**src/rtl/ahb_pkg.sv**
```systemverilog
// Shared types and encodings for the AHB-lite N-slave decoder.
//   ds_state_e     : default-slave error FSM states
//   HRESP_*        : response encodings
//   DSEL_*         : data-phase owner encoding (0..15 = slave index, DEF, NONE)
package ahb_pkg;

  typedef enum logic [1:0] {
    DS_IDLE = 2'd0,
    DS_ERR1 = 2'd1,
    DS_ERR2 = 2'd2
  } ds_state_e;

  localparam logic HRESP_OKAY  = 1'b0;
  localparam logic HRESP_ERROR = 1'b1;

  // Owner codes: values below DSEL_DEF are slave indices (NUM_SLV <= 16).
  localparam int unsigned       DSEL_W    = 5;
  localparam logic [DSEL_W-1:0] DSEL_DEF  = 5'd16;
  localparam logic [DSEL_W-1:0] DSEL_NONE = 5'd17;

endpackage

```
**src/rtl/ahb_default_slave.sv**
```systemverilog
// Internal default slave: answers unmapped (or aborted) transfers with a
// two-cycle AHB ERROR response.
// Ports:
//   clk, rstn : clock, asynchronous active-low reset
//   start     : enter the error sequence from idle
//   restart   : re-enter the error sequence from the second error cycle
//   hready    : registered hreadyout of the default slave
//   hresp     : registered response of the default slave
module ahb_default_slave
  import ahb_pkg::*;
(
  input  logic clk,
  input  logic rstn,
  input  logic start,
  input  logic restart,
  output logic hready,
  output logic hresp
);

  ds_state_e state;

  // Error FSM with registered outputs: ERR1 stalls with ERROR, ERR2 completes it.
  always_ff @(posedge clk or negedge rstn) begin
    if (!rstn) begin
      state  <= DS_IDLE;
      hready <= 1'b1;
      hresp  <= HRESP_OKAY;
    end else begin
      case (state)
        DS_IDLE: begin
          if (start) begin
            state  <= DS_ERR1;
            hready <= 1'b0;
            hresp  <= HRESP_ERROR;
          end
        end
        DS_ERR1: begin
          state  <= DS_ERR2;
          hready <= 1'b1;
          hresp  <= HRESP_ERROR;
        end
        DS_ERR2: begin
          if (restart) begin
            state  <= DS_ERR1;
            hready <= 1'b0;
            hresp  <= HRESP_ERROR;
          end else begin
            state  <= DS_IDLE;
            hready <= 1'b1;
            hresp  <= HRESP_OKAY;
          end
        end
        default: begin
          state  <= DS_IDLE;
          hready <= 1'b1;
          hresp  <= HRESP_OKAY;
        end
      endcase
    end
  end

endmodule

```
**src/rtl/ahb_lite_decoder_n.sv**
```systemverilog
// Single-master AHB-lite fabric for NUM_SLV slaves: base/mask address decode
// with lowest-index priority, one-hot selects, registered data-phase owner,
// read-data/response mux and an internal ERROR default slave.
// Optional macro AHB_DEC_TIMEOUT_EN: aborts a slave that stalls for
// TIMEOUT_CYC cycles, blocks it until reset and pulses to_evt.
// Ports:
//   clk, rstn                       : clock, asynchronous active-low reset
//   m_haddr/m_haddr_ctrl/m_hwrite   : master address phase
//   m_hwdata                        : master write data
//   m_hready/m_hresp/m_hrdata       : data-phase response to master
//   s_haddr/s_haddr_ctrl/s_hwrite/
//   s_hwdata/s_hready_in            : broadcast to slaves
//   s_hsel                          : one-hot slave select
//   s_hready/s_hresp/s_hrdata       : per-slave responses (packed)
//   to_evt                          : one-cycle pulse on a timeout abort
module ahb_lite_decoder_n
  import ahb_pkg::*;
#(
  parameter int unsigned               NUM_SLV     = 4,
  parameter int unsigned               ADDR_W      = 32,
  parameter int unsigned               DATA_W      = 32,
  parameter logic [NUM_SLV*ADDR_W-1:0] SLV_BASE    = '0,
  parameter logic [NUM_SLV*ADDR_W-1:0] SLV_MASK    = '0,
  parameter int unsigned               TIMEOUT_CYC = 256
) (
  input  logic                      clk,
  input  logic                      rstn,
  input  logic [ADDR_W-1:0]         m_haddr,
  input  logic                      m_haddr_ctrl,
  input  logic                      m_hwrite,
  input  logic [DATA_W-1:0]         m_hwdata,
  output logic                      m_hready,
  output logic                      m_hresp,
  output logic [DATA_W-1:0]         m_hrdata,
  output logic [ADDR_W-1:0]         s_haddr,
  output logic                      s_haddr_ctrl,
  output logic                      s_hwrite,
  output logic [DATA_W-1:0]         s_hwdata,
  output logic                      s_hready_in,
  output logic [NUM_SLV-1:0]        s_hsel,
  input  logic [NUM_SLV-1:0]        s_hready,
  input  logic [NUM_SLV-1:0]        s_hresp,
  input  logic [NUM_SLV*DATA_W-1:0] s_hrdata,
  output logic                      to_evt
);

  logic [NUM_SLV-1:0] blocked;
  logic [NUM_SLV-1:0] hit_vec;
  logic [NUM_SLV-1:0] win_vec;
  logic               hit;
  logic [DSEL_W-1:0]  hit_idx;
  logic [DSEL_W-1:0]  dsel;
  logic               def_accept;
  logic               abort;
  logic               ds_hready;
  logic               ds_hresp;

  // Per-slave address match, excluding slaves blocked by a timeout abort.
  always_comb begin
    hit_vec = '0;
    for (int i = 0; i < NUM_SLV; i++) begin
      hit_vec[i] = ((m_haddr & SLV_MASK[i*ADDR_W +: ADDR_W]) == SLV_BASE[i*ADDR_W +: ADDR_W])
                   && !blocked[i];
    end
  end

  // Priority pick: scanning downward leaves the lowest matching index last.
  always_comb begin
    win_vec = '0;
    hit_idx = DSEL_NONE;
    hit     = 1'b0;
    for (int i = NUM_SLV - 1; i >= 0; i--) begin
      if (hit_vec[i]) begin
        win_vec    = '0;
        win_vec[i] = 1'b1;
        hit_idx    = DSEL_W'(i);
        hit        = 1'b1;
      end
    end
  end

  assign s_hsel       = m_haddr_ctrl ? win_vec : '0;
  assign s_haddr      = m_haddr;
  assign s_haddr_ctrl = m_haddr_ctrl;
  assign s_hwrite     = m_hwrite;
  assign s_hwdata     = m_hwdata;
  assign s_hready_in  = m_hready;

  assign def_accept = m_hready && m_haddr_ctrl && !hit;

  // Data-phase owner: captured when the bus is ready, redirected to DEF on abort.
  always_ff @(posedge clk or negedge rstn) begin
    if (!rstn) begin
      dsel <= DSEL_NONE;
    end else if (m_hready) begin
      if (!m_haddr_ctrl) dsel <= DSEL_NONE;
      else if (hit)      dsel <= hit_idx;
      else               dsel <= DSEL_DEF;
    end else if (abort) begin
      dsel <= DSEL_DEF;
    end
  end

  // Response mux; NONE falls through to the idle defaults.
  always_comb begin
    m_hready = 1'b1;
    m_hresp  = HRESP_OKAY;
    m_hrdata = '0;
    if (dsel == DSEL_DEF) begin
      m_hready = ds_hready;
      m_hresp  = ds_hresp;
    end else begin
      for (int i = 0; i < NUM_SLV; i++) begin
        if (dsel == DSEL_W'(i)) begin
          m_hready = s_hready[i];
          m_hresp  = s_hresp[i];
          m_hrdata = s_hrdata[i*DATA_W +: DATA_W];
        end
      end
    end
  end

  ahb_default_slave u_def (
    .clk     (clk),
    .rstn    (rstn),
    .start   (def_accept || abort),
    .restart (def_accept),
    .hready  (ds_hready),
    .hresp   (ds_hresp)
  );

`ifdef AHB_DEC_TIMEOUT_EN
  localparam int unsigned CNT_W = $clog2(TIMEOUT_CYC) + 1;

  logic [CNT_W-1:0] to_cnt;
  logic             stall;

  // A real slave owns the data phase and holds the bus (m_hready mirrors it).
  assign stall = (dsel != DSEL_DEF) && (dsel != DSEL_NONE) && !m_hready;
  assign abort = stall && (to_cnt == CNT_W'(TIMEOUT_CYC - 1));

  // Any owner change implies m_hready was high, so !stall also covers it.
  always_ff @(posedge clk or negedge rstn) begin
    if (!rstn) begin
      to_cnt <= '0;
    end else if (!stall || abort) begin
      to_cnt <= '0;
    end else begin
      to_cnt <= to_cnt + CNT_W'(1);
    end
  end

  // Sticky block of the aborted slave plus event pulse.
  always_ff @(posedge clk or negedge rstn) begin
    if (!rstn) begin
      blocked <= '0;
      to_evt  <= 1'b0;
    end else begin
      to_evt <= abort;
      for (int i = 0; i < NUM_SLV; i++) begin
        if (abort && (dsel == DSEL_W'(i))) blocked[i] <= 1'b1;
      end
    end
  end
`else
  logic unused_timeout;

  assign abort          = 1'b0;
  assign blocked        = '0;
  assign to_evt         = 1'b0;
  assign unused_timeout = ^TIMEOUT_CYC;
`endif

endmodule

```
**config.mk**
```make
export PLATFORM = asap7
export DESIGN_NAME = ahb_lite_decoder_n
export DESIGN_NICKNAME = d
export VERILOG_FILES = /design/src/rtl/ahb_pkg.sv /design/src/rtl/ahb_default_slave.sv /design/src/rtl/ahb_lite_decoder_n.sv
export SDC_FILE = /design/constraint.sdc
export NUM_CORES = 1
export LEC_CHECK = 0
export BUFFER_PORTS_ARGS = -buffer_cell BUFx4_ASAP7_75t_R
export CORE_AREA = 1 1 9.7 9.9
export CORNER = BC
export CTS_BUF_LIST = BUFx8_ASAP7_75t_R
export DETAILED_ROUTE_END_ITERATION = 16
export DIE_AREA = 0 0 10.7 10.9
export GPL_ROUTABILITY_DRIVEN = 0
export SYNTH_ARGS = -nofsm -noshare
export SYNTH_HDL_FRONTEND = slang
export SYNTH_SLANG_ARGS = --single-unit
```
**constraint.sdc**
```tcl
# times in ps, capacitances in fF
create_clock -name clk -period 125 [get_ports clk]
set_input_delay 12.5 -clock clk [delete_from_list [all_inputs] [get_ports clk]]
set_output_delay 12.5 -clock clk [all_outputs]
set_load 1 [all_outputs]
```
# After elaboration in Yosys (flattened, before gate mapping)
# Cells that the tools add are included.
dict set report classes {
  n_eq_ne 5
  n_mux 20
  n_reduce_logical 2
}
# op n
set ops {}
lappend ops {{32-bit two-way mux} 5}
lappend ops {{1-bit two-way mux} 11}
lappend ops {{5-bit by 2-bit equality test with 1-bit output, second input constant} 2}
lappend ops {{5-bit two-way mux} 2}
lappend ops {{5-bit by 1-bit equality test with 1-bit output, second input constant} 1}
lappend ops {{5-bit equality test, second input constant} 1}
lappend ops {{5-bit logical NOT} 1}
lappend ops {{2-bit one-hot mux with 2 select lines} 1}
lappend ops {{2-bit by 1-bit equality test with 1-bit output, second input constant} 1}
lappend ops {{2-bit logical NOT} 1}
lappend ops {{1-bit one-hot mux with 2 select lines} 1}
dict set report word_totals {
  regBits 8
  input_bits 204
  output_inout_bits 106
  elab_cells 30
}

# Logic depth before layout (Yosys ltp)
# Gate-level depths: netlist (run 1).
dict set report depth {
  ltp_word 7
  mapped_depth 3
}

# Worst setup path before layout (run 1)
# Ideal clock, no wire load.
dict set report synth_path {
  kind {register to output}
  startpoint {register dsel[0]}
  endpoint {output port s_hready_in}
  arrival_ps 108.4
  required_time_ps 112.5
  slack_ps 4.1
  path_stages_with_launch 4
  n_path_buf 2
  cell_sequence {DFFASRHQNx1 > BUFx6f > NAND2x1 > BUFx2}
}
dict set report synth_between {
  elab_chain_cells 6
  elab_cells_between_ends 10
  cone_classes {eq/ne: 4; mux: 5; reduce/logical: 1}
}
# item line_no
set synth_lines {}
lappend synth_lines {{from (decl)} ahb_lite_decoder_n.sv:52} ;# logic [DSEL_W-1:0] dsel;
lappend synth_lines {{from (signal assigned)} ahb_lite_decoder_n.sv:97} ;# else if (hit) dsel <= hit_idx;
lappend synth_lines {{5-bit logical NOT} ahb_lite_decoder_n.sv:114} ;# if (dsel == DSEL_W'(i)) begin
lappend synth_lines {{1-bit two-way mux (4 in series)} ahb_lite_decoder_n.sv:114}
lappend synth_lines {{1-bit two-way mux (*)} ahb_lite_decoder_n.sv:109} ;# if (dsel == DSEL_DEF) begin
lappend synth_lines {{to (decl)} ahb_lite_decoder_n.sv:39} ;# output logic s_hready_in,
# Every way passes the cells marked *; elsewhere a longest branch is shown, timed or not.

# Worst setup path in the final report (run 1)
dict set report layout_path {
  startpoint {register dsel[0]}
  endpoint {output port m_hrdata[27]}
}
dict set report layout_between {
  elab_chain_cells 6
  elab_cells_between_ends 10
  cone_classes {eq/ne: 4; mux: 5; reduce/logical: 1}
}
# item line_no
set layout_lines {}
lappend layout_lines {{5-bit logical NOT} ahb_lite_decoder_n.sv:114}
lappend layout_lines {{32-bit two-way mux (4 in series)} ahb_lite_decoder_n.sv:114}
lappend layout_lines {{32-bit two-way mux (*)} ahb_lite_decoder_n.sv:109}
lappend layout_lines {{to (decl)} ahb_lite_decoder_n.sv:34} ;# output logic [DATA_W-1:0] m_hrdata,
# Marks and branches as above.

==> results of run 1 <==
==> per-stage QoR <==
stage | hold slack [ps] | std cells | instance area [um2]
6_report | 8.01 | 180 | 13.3
5_1_grt | 8.50 | 180 | 13.3
4_1_cts | 8.12 | 180 | 13.2
3_5_place_dp | 8.12 | 180 | 13.2
3_3_place_gp | 8.07 | 180 | 13.2
2_1_floorplan | -13.3 | 117 | 9.42
==> cells in the final DEF (no fill, tap or decap) <==
master,instances
AND2x2,33
BUFx10,1
DFFASRHQNx1,1
BUFx4,73
INVx1,1
AOI21x1,1
TIEHIx1,1
TIELOx1,4
NAND2x1,1
==> worst paths after layout <==
path                       slack [ps]  depth (start not counted)            to         start
max in group asynchronous          97                          1       dsel[0]          rstn
setup reg to reg                   37                          2       dsel[0]       dsel[0]
min in group clk                   24                          2       dsel[0]  m_haddr_ctrl
hold / removal                      8                          1       dsel[0]          rstn
hold reg to reg                    59                          2       dsel[0]       dsel[0]
setup / recovery                    3                          3  m_hrdata[27]       dsel[0]
==> per-layer routing <==
layer | wire [um] | global-route usage
M7 | 0 | 0
M4 | 133 | 0.0588
M6 | 4 | 0.00683
M3 | 58 | 0.0240
M2 | 71 | 0.0405
M5 | 68 | 0.0389
==> logic make-up (layout without fill, tap and decap cells) <==
logic type | count (synthesis) | count (layout) | share of synthesized area
and+or+nand+nor | 34 | 34 | 0.320
DFF | 1 | 1 | 0.0408
AOI/OAI and AO/OA | 1 | 1 | 0.0126
other | 2 | 5 | 0.00942
buffers and inverters | 76 | 75 | 0.617
==> critical path, stage by stage (launching register included) <==
cell and delay [ps]:
DFFASRHQNx1 38, BUFx10 24, AND2x2 21, BUFx4 18
==> power groups by stage <==
stage	Clock (mW)	Sequential (mW)	Combinational, mW
5_1_grt	0	0.0105	0.150
2_1_floorplan	0	0.0122	0.105
3_5_place_dp	0	0.0105	0.145
4_1_cts	0	0.0105	0.145
6_report	0	0.0105	0.144
3_3_place_gp	0	0.0105	0.145
==> final cells by class <==
class,instances,area [um2]
well taps,64,1.87
repair buffers,74,7.65
tie cells,5,0.219
inverters,1,0.0437
multi-input cells,35,3.09
fillers,313,61.4
flip-flops and latches,1,0.379
==> impl_results.md, run 1 <==
- Status: finished, final reports clean
- Peak VDD IR: 1120 uV
- Tmin final: 122 ps
- Slew HR: 0.897
- Logic pwr share: 0.932
- Gr usage total: 0.0309
- Top_reg_cell synth: DFFASRHQNx1
- Count of cell types in the netlist: 9
- Clock latency on the worst-skew pair: 0.03 ps
- Largest net degree at the start of global routing: 36
- Vias in the first global route: 737
- Synth warn: 1
- WS Path Type: register to output port
- Critical Path RT: 113 ps
- Setup WS pre-CTS: 4.45 ps
- Biggest register: dsel
- Die Y: 10.9 um
- CTS Hold Buffers Added: 0
- Final ANT Viol Nets: 0
- Gr ovfl total: 0
- Class of the worst hold path: primary input to async pin
- Pwr dens: 11,700 nW/um2
- Max-slew violations: 0
- Postcts setup bufs: 0
- Hpwl dp: 315 um
- Async set-reset flop share out of synthesis: 1.00
- Seq pwr share: 0.068
- First-pass DRT Iterations: 2
- DRC Markers: 0
- Post-Route Setup TNS: 0 ps
- CTS resizes: 0
- Area Overhead vs Synth: 42.7%
- Total Power: 0.155 mW
- Sequential fraction of the synthesis area: 0.0408
- RSZ-0062 raised after global routing: no
- FMAX: 8210 MHz
- Critical path data arrival time: 109 ps
- Global-route wire length before repair: 438 um
- Clock transition at path regs: 0.09 ps
- Synth top cells by count: BUFx2 (72), AND2x2 (33), BUFx6f (3)
- Via density: 4.17
- Initial Utilization: 0.124
- Leakage: 9.06 nW
- Routed length per instance: 1.87 um
- Vias: 751
- Average cell area after synthesis: 0.0815 um2
- I/O pin cnt: 310
- Core area: 74.6 um2
- Setup ws final: 3.20 ps
- Ratio of cells with drive above 1 in the final layout: 0.922
- Area leader, netlist: BUFx2
- Sw Ratio: 0.240
- Biggest regs: dsel: 1 flops
- Final wirelength: 336 um
- Die X: 10.7 um
- Gate Count Post-Synth: 114
- CP endpoint kind: output port
- Maxcap violations: 0
- Row Count: 32
- Die area: 117 um2
- Final Skew: 0 ps
- Port Buf Inserts: 73
- Worst-Margin Slew: 32.9 ps
- DRT iter0 DRCs: 5
- Switch Pwr: 0.0372 mW
- Top-area cell type share of the netlist area: 0.565
- Most frequent cell after synthesis: BUFx2
- Nets: 322
- # setup viols final: 0
- Tcrit/Tclk final: 0.974
- P_int: 0.118 mW
- Clock power share: 0
- #FFs+latches synth: 1
- # diodes: 0
- Final Util: 0.178
- Peak fanout along the critical path: 35
- Synth area leaders: BUFx2 (57%), AND2x2 (31%), BUFx6f (4.7%), DFFASRHQNx1 (4.1%), AOI21x1 (1.3%)
- Synthesized area: 9.29 um2
- CP Launch Type: register
- Largest register FFs: 1
- Final Hold Fails: 0
Power figures use the tool's default switching activity.
==> run 2, diff against run 1 <==
--- a/config.mk
+++ b/config.mk
@@ -6,12 +6,13 @@
 export NUM_CORES = 1
 export LEC_CHECK = 0
 export BUFFER_PORTS_ARGS = -buffer_cell BUFx4_ASAP7_75t_R
-export CORE_AREA = 1 1 9.7 9.9
+export CORE_AREA = 0.5 0.5 10.3 10.5
 export CORNER = BC
 export CTS_BUF_LIST = BUFx8_ASAP7_75t_R
 export DETAILED_ROUTE_END_ITERATION = 16
-export DIE_AREA = 0 0 10.7 10.9
+export DIE_AREA = 0 0 10.8 11
 export GPL_ROUTABILITY_DRIVEN = 0
+export RECOVER_POWER = 25
 export SYNTH_ARGS = -nofsm -noshare
 export SYNTH_HDL_FRONTEND = slang
 export SYNTH_SLANG_ARGS = --single-unit
==> constraint.sdc (replaced) <==
# times in ps, capacitances in fF
create_clock -name clk -period 130 [get_ports clk]
set_input_delay 13 -clock clk [delete_from_list [all_inputs] [get_ports clk]]
set_output_delay 13 -clock clk [all_outputs]
set_load 1 [all_outputs]
==> run 2 against run 1 <==
  * Via count unchanged
  * Critical path depth unchanged
  * Setup slack better by 3.6 ps
  * Utilization down 3.4 points
  * Register-to-register slack better by 8 ps
  * Worst hold slack better by 0.57 ps
  * First-iteration DRC count down 20%
  * Largest power group unchanged
  * Routed wire length down 11%
  * Power down 3.9%
  * Sequential power about the same
  * Global-route usage down 0.45 points
  * Die area up 1.9%
==> impl_results.md, run 2 (synthesized netlist as in run 1, its figures left out) <==
- Core area: 94.5 um2
- Tcrit/Tclk final: 0.947
- # setup viols final: 0
- DRC Markers: 0
- DP Area: 13.5 um2
- Biggest register: dsel
- Final Util: 0.143
- Initial Utilization: 0.0983
- Die X: 10.8 um
- Global-route wire length before repair: 388 um
- FMAX: 8120 MHz
- CP Launch Type: register
- Clock transition at path regs: 0.1 ps
- Via density: 3.97
- Maxcap violations: 0
- Leakage: 9.05 nW
- Total Power: 0.149 mW
- Vias: 751
- Post-Route Setup TNS: 0 ps
- Status: finished, final reports clean
- RSZ-0062 raised after global routing: no
- Clock latency on the worst-skew pair: 0.03 ps
- Final ANT Viol Nets: 0
- Setup WS pre-CTS: 7.08 ps
- Area Overhead vs Synth: 45.5%
- WS Path Type: register to output port
- Setup ws final: 6.85 ps
- Gr usage total: 0.0264
- # diodes: 0
- CTS resizes: 0
- Vias in the first global route: 763
- Row Count: 36
- Final Hold Fails: 0
- Most frequent cells in the layout: BUFx4 (73), AND2x2 (33), TIELOx1 (4)
- Port Buf Inserts: 73
- Slew HR: 0.900
- Placed insts: 189
- Die area: 119 um2
- Postcts setup bufs: 0
- Max-slew violations: 0
- Worst-Margin Slew: 31.9 ps
- M3 wire length: 63 um
- DRT iter0 DRCs: 4
- Final Skew: 0 ps
- Largest net degree at the start of global routing: 34
- Commonest non-fill, non-tap cell in the layout: BUFx4
- Routed wl M4: 128 um
- Class of the worst hold path: primary input to async pin
- Hpwl dp: 278 um
- WL M2: 46 um
- Tmin final: 123 ps
- Final instance area: 13.5 um2
- Biggest regs: dsel: 1 flops
- Critical path data arrival time: 110 ps
- Pwr dens: 11,000 nW/um2
- Peak fanout along the critical path: 33
- Final wirelength: 299 um
- Peak VDD IR: 1200 uV
- Hold WS: 8.58 ps
- I/O pin cnt: 310
- Largest register FFs: 1
- Gr ovfl total: 0
- Critical Path RT: 117 ps
- CP endpoint kind: output port
- Die Y: 11 um
- Routed length per instance: 1.58 um
- First-pass DRT Iterations: 2
- Fin cells: 189
- CTS Hold Buffers Added: 0
- Internal reg-to-reg setup slack: 45 ps
- Nets: 323
- Ratio of cells with drive above 1 in the final layout: 0.923
-- run 2: power breakdown --
group          internal, mW  switching [mW]  leakage (nW)
clock network             0               0             0
logic                 0.103          0.0351          8.93
registers           0.00967        0.000691         0.114
-- run 2: final cells by class --
class / count / area (um2)
fillers: 381 / 81.0
repair buffers: 75 / 7.68
multi-input cells: 35 / 3.09
well taps: 72 / 2.10
flip-flops and latches: 1 / 0.379
tie cells: 5 / 0.219
inverters: 1 / 0.0437
-- run 2: path summary, 6_finish.rpt --
path	start	end	cells past startpoint
max	dsel[0]	m_hrdata[17]	3
min	rstn	dsel[0]	1
max reg2reg	dsel[0]	dsel[0]	2
min reg2reg	dsel[0]	dsel[0]	2
max in group asynchronous	rstn	dsel[0]	1
min in group clk	m_haddr_ctrl	dsel[0]	2
-- run 2: critical path, cell delays in order, from the launching register on --
cell and delay, ps:
DFFASRHQNx1 43, BUFx6f 24, AND2x2 21, BUFx4 18
-- run 2: per-layer routing --
metal,global-route usage,share of wire
M2,0.0272,0.15
M3,0.0300,0.21
M4,0.0491,0.43
M5,0.0286,0.19
M6,0.00692,0.010
M7,0,0
==> run 3, diff against run 2 <==
--- a/config.mk
+++ b/config.mk
@@ -13,6 +13,9 @@
 export DIE_AREA = 0 0 10.8 11
 export GPL_ROUTABILITY_DRIVEN = 0
 export RECOVER_POWER = 25
+export SKIP_CTS_REPAIR_TIMING = 1
 export SYNTH_ARGS = -nofsm -noshare
 export SYNTH_HDL_FRONTEND = slang
+export SYNTH_HIERARCHICAL = 1
+export SYNTH_MINIMUM_KEEP_SIZE = 0
 export SYNTH_SLANG_ARGS = --single-unit
==> run 3 against run 2 <==
  * Final area unchanged
  * Global-route usage about the same
  * Synthesized cell count unchanged
  * Critical path type unchanged
  * Utilization unchanged
  * Synthesized area unchanged
  * Routed wire length decreased by 1.7%
  * Cell count unchanged
  * Highest routed layer unchanged
  * Clock skew unchanged
  * Critical path depth unchanged
  * Power decreased by 0.25%
==> impl_results.md, run 3 <==
- Status: finished, final reports clean
- Max-slew violations: 0
- Worst-Margin Slew: 31.7 ps
- Area Overhead vs Synth: 45.5%
- Gate Count Post-Synth: 114
- Peak fanout along the critical path: 33
- Final Hold Fails: 0
- Internal reg-to-reg setup slack: 46 ps
- Top-area cell type share of the netlist area: 0.565
- Initial Utilization: 0.0983
- Most frequent cells in the layout: BUFx4 (73), AND2x2 (33), TIELOx1 (4)
- Class of the worst hold path: primary input to async pin
- Placed insts: 189
- Clock power share: 0
- Final ANT Viol Nets: 0
- Gr ovfl total: 0
- Gr usage total: 0.0264
- Max incr delay on CP: 43 ps
- WS Path Type: register to output port
- Peak VDD IR: 1250 uV
- WL M2: 46 um
- Tcrit/Tclk final: 0.951
- Post-Route Setup TNS: 0 ps
- DRT iter0 DRCs: 1
- Die X: 10.8 um
- FMAX: 8090 MHz
- Vias: 747
- Final wirelength: 294 um
- Seq pwr share: 0.070
- Routed length per instance: 1.56 um
- I/O pin cnt: 310
- CP Launch Type: register
- Final Skew: 0 ps
- Async set-reset flop share out of synthesis: 1.00
- Fin cells: 189
- Routed wl M4: 123 um
- CP endpoint kind: output port
- Vias in the first global route: 751
- Row Count: 36
- Slew HR: 0.901
- # diodes: 0
- Hpwl dp: 276 um
- Synthesized area: 9.29 um2
- # setup viols final: 0
- Count of cell types in the netlist: 9
- Area leader, netlist: BUFx2
- Maxcap violations: 0
- P_int: 0.113 mW
- M3 wire length: 64 um
- Biggest regs: dsel: 1 flops
- Logic pwr share: 0.930
- Most frequent cell after synthesis: BUFx2
- Core area: 94.5 um2
- Switch Pwr: 0.0354 mW
- Die Y: 11 um
- Average cell area after synthesis: 0.0815 um2
- Ratio of cells with drive above 1 in the final layout: 0.923
- Clock transition at path regs: 0.1 ps
- Nets: 323
- Critical Path RT: 117 ps
- Synth area leaders: BUFx2 (57%), AND2x2 (31%), BUFx6f (4.7%), DFFASRHQNx1 (4.1%), AOI21x1 (1.3%)
- Critical path data arrival time: 111 ps
- #FFs+latches synth: 1
- Pwr dens: 11,000 nW/um2
- Largest net degree at the start of global routing: 34
- Top_reg_cell synth: DFFASRHQNx1
- Synth top cells by count: BUFx2 (72), AND2x2 (33), BUFx6f (3)
- Commonest non-fill, non-tap cell in the layout: BUFx4
- Sequential fraction of the synthesis area: 0.0408
- Global-route wire length before repair: 388 um
- Clock latency on the worst-skew pair: 0.03 ps
- Largest register FFs: 1
- First-pass DRT Iterations: 2
- DRC Markers: 0
- RSZ-0062 raised after global routing: no
- Biggest register: dsel
- Tmin final: 124 ps
- Sw Ratio: 0.239
- Cell with the largest stage delay on the worst path: DFFASRHQNx1
- Die area: 119 um2
- Synth warn: 32
- Port Buf Inserts: 73
- Leakage: 9.05 nW
- Critical path, cell by cell: BUFx6f -> AND2x2 -> BUFx4
- Via density: 3.95
run 3: cell counts in the layout (fill, tap and decap cells not counted):
No cell type changed its count.
run 3: layout make-up:
class	count	area (um2)
multi-input combinational	35	3.09
tap	72	2.10
fill	386	81.0
tie	5	0.219
timing repair buffer	75	7.68
sequential	1	0.379
inverter	1	0.0437
run 3: cell families (layout without fill, tap and decap cells):
| group | Yosys count | count (layout) | synth area share |
|---|---|---|---|
| simple gates | 34 | 34 | 0.320 |
| other cells | 2 | 5 | 0.00942 |
| buf+inv | 76 | 76 | 0.617 |
| flops | 1 | 1 | 0.0408 |
| compound gates | 1 | 1 | 0.0126 |
run 3: metal layers:
layer,GRT usage,vias to the layer above,share of wire
M4,0.0488,122,0.42
M6,0.00692,0,0.010
M2,0.0304,237,0.16
M5,0.0283,18,0.19
M3,0.0281,104,0.22
M7,0,-,0
M1,-,266,-
run 3: worst paths after layout:
kind	endpoint	from	cells past startpoint
max in group asynchronous	dsel[0]	rstn	1
hold / removal	dsel[0]	rstn	1
setup reg to reg	dsel[0]	dsel[0]	2
min in group clk	dsel[0]	m_haddr_ctrl	2
setup / recovery	m_hrdata[18]	dsel[0]	3
hold reg to reg	dsel[0]	dsel[0]	2
run 3: worst max-delay path: cells and delay by family, from the launching register on:
family        cells  cell delay (ps)
buf+inv           2               42
flops             1               43
simple gates      1               21
run 3: metrics by stage:
step	total power [mW]	instance area [um2]	utilization	hold WS (ps)	worst slack (ps)
global placement	0.150	13.5	0.143	8.55	7.67
CTS	0.150	13.5	0.143	8.79	5.74
finish	0.149	13.5	0.143	8.58	6.39
detailed placement	0.150	13.5	0.143	8.79	5.90
global route	0.154	13.5	0.143	8.91	1.70
floorplan	0.112	9.42	-	-12.8	8.57
run 3: power by group through the flow:
stage               sequential [mW]  clock (mW)  combinational (mW)
finish                       0.0104           0               0.138
detailed placement           0.0104           0               0.140
floorplan                    0.0118           0               0.101
global route                 0.0105           0               0.144
global placement             0.0104           0               0.139
CTS                          0.0104           0               0.140
